--- config.mk ---
export PLATFORM = ihp-sg13g2
export DESIGN_NAME = mem_port_arbiter
export DESIGN_NICKNAME = d
export VERILOG_FILES = /design/src/rtl/mem_port_arbiter.sv
export SDC_FILE = /design/constraint.sdc
export NUM_CORES = 1
export LEC_CHECK = 0
export BUFFER_PORTS_ARGS = -buffer_cell sg13g2_buf_2
export CAP_MARGIN = 0
export CORE_MARGIN = 20
export CORE_UTILIZATION = 45
export CTS_BUF_LIST = sg13g2_buf_4 sg13g2_buf_8
export CTS_CLUSTER_SIZE = 8
export DETAILED_ROUTE_END_ITERATION = 6
export HOLD_SLACK_MARGIN = 0.03
export PLACE_DENSITY = 0.76
export SYNTH_ARGS = -nofsm -noshare
export SYNTH_HDL_FRONTEND = slang
export SYNTH_SLANG_ARGS = --single-unit
--- constraint.sdc ---
create_clock -name clk -period 2.7 [get_ports clk]
set_clock_uncertainty 0.2 [all_clocks]
set_input_delay 0.27 -clock clk [delete_from_list [all_inputs] [get_ports clk]]
set_output_delay 0.27 -clock clk [all_outputs]
set_load 0.01 [all_outputs]
--- src/rtl/mem_port_arbiter.sv ---
// mem_port_arbiter: shares one single-ported memory between IF and DM.
// DM has priority; a starvation counter periodically forces IF through.
module mem_port_arbiter #(
  parameter int AW         = 32,
  parameter int DW         = 32,
  parameter int MEM_LAT    = 2,
  parameter int MAX_STARVE = 4
) (
  input  logic          clk,
  input  logic          rst,
  input  logic          if_req,
  input  logic [AW-1:0] if_addr,
  output logic          if_gnt,
  output logic          if_rvalid,
  output logic [DW-1:0] if_rdata,
  output logic          if_stall,
  input  logic          dm_req,
  input  logic          dm_we,
  input  logic [AW-1:0] dm_addr,
  input  logic [DW-1:0] dm_wdata,
  output logic          dm_gnt,
  output logic          dm_rvalid,
  output logic [DW-1:0] dm_rdata,
  output logic          dm_stall,
  output logic          mem_en,
  output logic          mem_we,
  output logic [AW-1:0] mem_addr,
  output logic [DW-1:0] mem_wdata,
  input  logic [DW-1:0] mem_rdata,
  output logic          busy
);

  typedef enum logic [1:0] {
    IDLE,
    ACCESS,
    WAIT,
    RESP
  } state_t;

  state_t     state;
  logic       owner_dm;
  logic [3:0] lat_cnt;
  logic [3:0] starve_cnt;
  logic       idle;
  logic       if_force;

  assign idle     = rst && (state == IDLE);
  assign if_force = if_req && (starve_cnt == 4'(MAX_STARVE));
  assign dm_gnt   = idle && dm_req && !if_force;
  assign if_gnt   = idle && if_req && (!dm_req || if_force);
  assign busy     = (state != IDLE);
  assign if_stall = if_req && !if_rvalid;
  assign dm_stall = dm_req && !dm_rvalid;

  always_ff @(posedge clk or negedge rst) begin
    if (!rst) begin
      state      <= IDLE;
      owner_dm   <= 1'b0;
      lat_cnt    <= '0;
      starve_cnt <= '0;
      mem_en     <= 1'b0;
      mem_we     <= 1'b0;
      mem_addr   <= '0;
      mem_wdata  <= '0;
      if_rvalid  <= 1'b0;
      dm_rvalid  <= 1'b0;
      if_rdata   <= '0;
      dm_rdata   <= '0;
    end else begin
      mem_en    <= 1'b0;
      if_rvalid <= 1'b0;
      dm_rvalid <= 1'b0;
      unique case (state)
        IDLE: begin
          if (if_gnt) begin
            starve_cnt <= '0;
            owner_dm   <= 1'b0;
            mem_we     <= 1'b0;
            mem_addr   <= if_addr;
            mem_en     <= 1'b1;
            state      <= ACCESS;
          end else if (dm_gnt) begin
            // a DM grant with IF waiting never happens at saturation
            starve_cnt <= if_req ? starve_cnt + 4'd1 : '0;
            owner_dm   <= 1'b1;
            mem_we     <= dm_we;
            mem_addr   <= dm_addr;
            mem_wdata  <= dm_wdata;
            mem_en     <= 1'b1;
            state      <= ACCESS;
          end else begin
            starve_cnt <= '0;
          end
        end
        ACCESS: begin
          lat_cnt <= 4'(MEM_LAT - 1);
          state   <= WAIT;
        end
        WAIT: begin
          if (lat_cnt == 4'd0) begin
            if (!mem_we) begin
              if (owner_dm) dm_rdata <= mem_rdata;
              else          if_rdata <= mem_rdata;
            end
            if_rvalid <= !owner_dm;
            dm_rvalid <= owner_dm;
            state     <= RESP;
          end else begin
            lat_cnt <= lat_cnt - 4'd1;
          end
        end
        RESP: begin
          state <= IDLE;
        end
      endcase
    end
  end

endmodule

==> metrics <==
outcome finished, violations left; failing checks fanout limit; critical-path maximum fanout 8; Via density 5.99; CP required 2.67 ns; setup ws final 0.270 ns; initial antenna violation count 0; clock-pin slew on the worst setup and hold paths 0.03 ns; Yosys reg bits 143; cell chain of the critical path dlygate4sd3_1 -> buf_2 -> buf_1 -> nand3_1 -> a21o_1 -> inv_2 -> buf_1 -> buf_1 -> a22oi_1 -> nand2_1 -> dlygate4sd3_1; first-pass GRT wire length 45900 um; Tmin final 2.43 ns; port bufs 269; Worst Hold Depth 3; drt total wl 32000 um; WP buf/inv 7; slowest CP cell dlygate4sd3_1; Clock Power Share 21.9%; Post-DP Area 13100 sq um; register area share after synthesis 65.8%; CP top delay family buffers and inverters; YS warnings 1; commonest non-fill, non-tap cell in the layout buf_2; Fin. Hold Viols 0; sw frac 24.0%; CTS resizes 0; drt drc 0; routed length per instance 34.8 um; fin nets 1040; Int Power 7.07 mW; Mapped Area 10600 sq um; IO Pins 270; Slowest Stage Delay on Critical Path 0.41 ns; Leak 579 nW; via count 5511; sequential power share 50.1%; largest net degree at the start of global routing 17; Comb pwr share 28.0%; Root Driver buf_8; Die Ht 194 um; Iteration-0 DRC Markers 292; Final Slew Violations 0; relative slew slack 87.1%; Setup CP Type input port to flip-flop; Tcrit/Tclk final 90.0%; Worst Tran Pin Value 0.324 ns; post-route cell area 16400 sq um; max_cap viols 0; worst setup path startpoint rst; most used cell, CP buf_1; max frequency 412 MHz; Die Area 37600 sq um; Std-Cell Rows 39; CP Capture Type flip-flop; deepest clock path buffer count 3; post-CTS setup repair buffer count 0; Tapcells 0; setup TNS 0 ns; Placer Congestion 0.646; Core Box Area 22600 sq um; ANT nets after route 0; hold buffer count at cts 130; final setup violation count 0; TritonCTS clock tree done; max-fanout violation count 1; VDD IR-drop max 0.0110 V; Antenna Cells 0; Initial Util 47.0%; fin cells 920; Filler cells 800; final global-route overflow total 0; Synth Instances 429; library cells used by synthesis 29; power per cell area 566 nW/um^2; Critical Path Stages 11; WP data arrival 2.40 ns; Psw 2.23 mW; gr usage total 11.2%; area grow syn2layout 54.4%; Reg2Reg Depth 10; hold_sp dm_req; clk sinks 143; Worst Setup Start Kind input port; Synth Net Count 562; Worst Hold Class input port to flip-flop; worst r2r src state[1]; worst skew pair latency 0.30 ns; most frequent cells in the layout buf_2 (270), dfrbpq_1 (143), dlygate4sd3_1 (130); Final HPWL DP 20700 um; Avg Inst Size Synth 24.8 sq um; fin util 72.6%; CTS Buf Count 49; vias in the first global route 5723; # placed instances 726; DIE WIDTH 194 um; H-tree Lvls 5; TritonRoute pass-1 iters 4; fraction of layout cells with a size suffix above 1 35.5%; RSZ-0062 raised after global routing no; Setup WS pre-CTS 0.755 ns
==> path summary, 6_finish.rpt <==
kind / to / slack (ns)
min in group asynchronous: mem_wdata[16] / 0.37
setup / recovery: mem_addr[27] / 0.27
setup reg to reg: mem_addr[27] / 0.50
hold / removal: owner_dm / 0.06
hold reg to reg: if_rvalid / 0.09
max in group asynchronous: dm_rdata[18] / 0.69
==> cells in the mapped netlist, drive strengths merged <==
master  number  area [sq um]
mux2        96          1740
nand4        1          10.9
buf         27           405
or2          4          36.3
a22oi       33           358
nor3         5          67.1
nor2b        5          49.0
dfrbpq     143          7010
inv          8          47.2
and3         2          25.4
o21ai       10          90.7
or4          1          14.5
a221oi       1          14.5
nor2         5          39.9
nand2b       3          27.2
and2         4          36.3
a21o         3          38.1
nand2       40           294
a21oi        3          27.2
nand3       35           318
==> layer usage <==
layer | wire [um] | GRT usage [%] | vias up
Metal1 | - | - | 2620
Metal2 | 16500 | 27.9 | 2661
Metal3 | 14200 | 17.3 | 224
Metal4 | 1310 | 0.562 | 6
Metal5 | 23 | 0 | -
==> stage by stage <==
step                      hold WS, ns  total power, mW
final                          0.0585             9.30
after global routing           0.0424             9.67
after CTS                      0.0414             9.18
after detailed placement       0.0744             6.76
after global placement         0.0724             6.69
after floorplan                0.0552             5.65
==> worst register-to-register path, stage delays in order (launching register included) <==
cell and delay (ns):
dfrbpq_1 0.21, nor2_2 0.07, buf_1 0.17, nand3_1 0.11
a21o_1 0.21, inv_2 0.12, buf_1 0.17, buf_1 0.20
a22oi_1 0.14, nand2_1 0.07, dlygate4sd3_1 0.41
==> logic make-up (layout without fill, tap and decap cells) <==
group | count (synthesis) | count (layout) | share of synthesized area [%]
compound gates | 50 | 50 | 4.97
buf+inv | 35 | 526 | 4.24
flops | 143 | 143 | 65.8
mux | 96 | 96 | 16.4
simple gates | 105 | 105 | 8.62
==> state kept, by name (all words and copies together), names as in the netlist <==
register    count
mem_addr       32
mem_wdata      32
mem_we          1
if_rvalid       1
lat_cnt         4
mem_en          1
dm_rvalid       1
starve_cnt      4
dm_rdata       32
state           2
owner_dm        1
if_rdata       32
==> area by class of cell <==
class / instances / area (sq um) / share of cell area (%)
sequential: 143 / 7010 / 42.6
timing repair buffer: 454 / 4960 / 30.2
multi-input combinational: 251 / 3190 / 19.4
clock buffer: 49 / 1160 / 7.03
clock inverter: 15 / 81.6 / 0.497
inverter: 8 / 47.2 / 0.287
==> power groups by stage <==
stage          sequential, mW  clock, mW  combinational (mW)
3_5_place_dp             4.62          0                2.13
4_1_cts                  4.63       2.03                2.51
3_3_place_gp             4.62          0                2.07
5_1_grt                  4.73       2.16                2.77
2_1_floorplan            4.74          0               0.911
6_report                 4.66       2.04                2.60
Power figures use the tool's default switching activity.
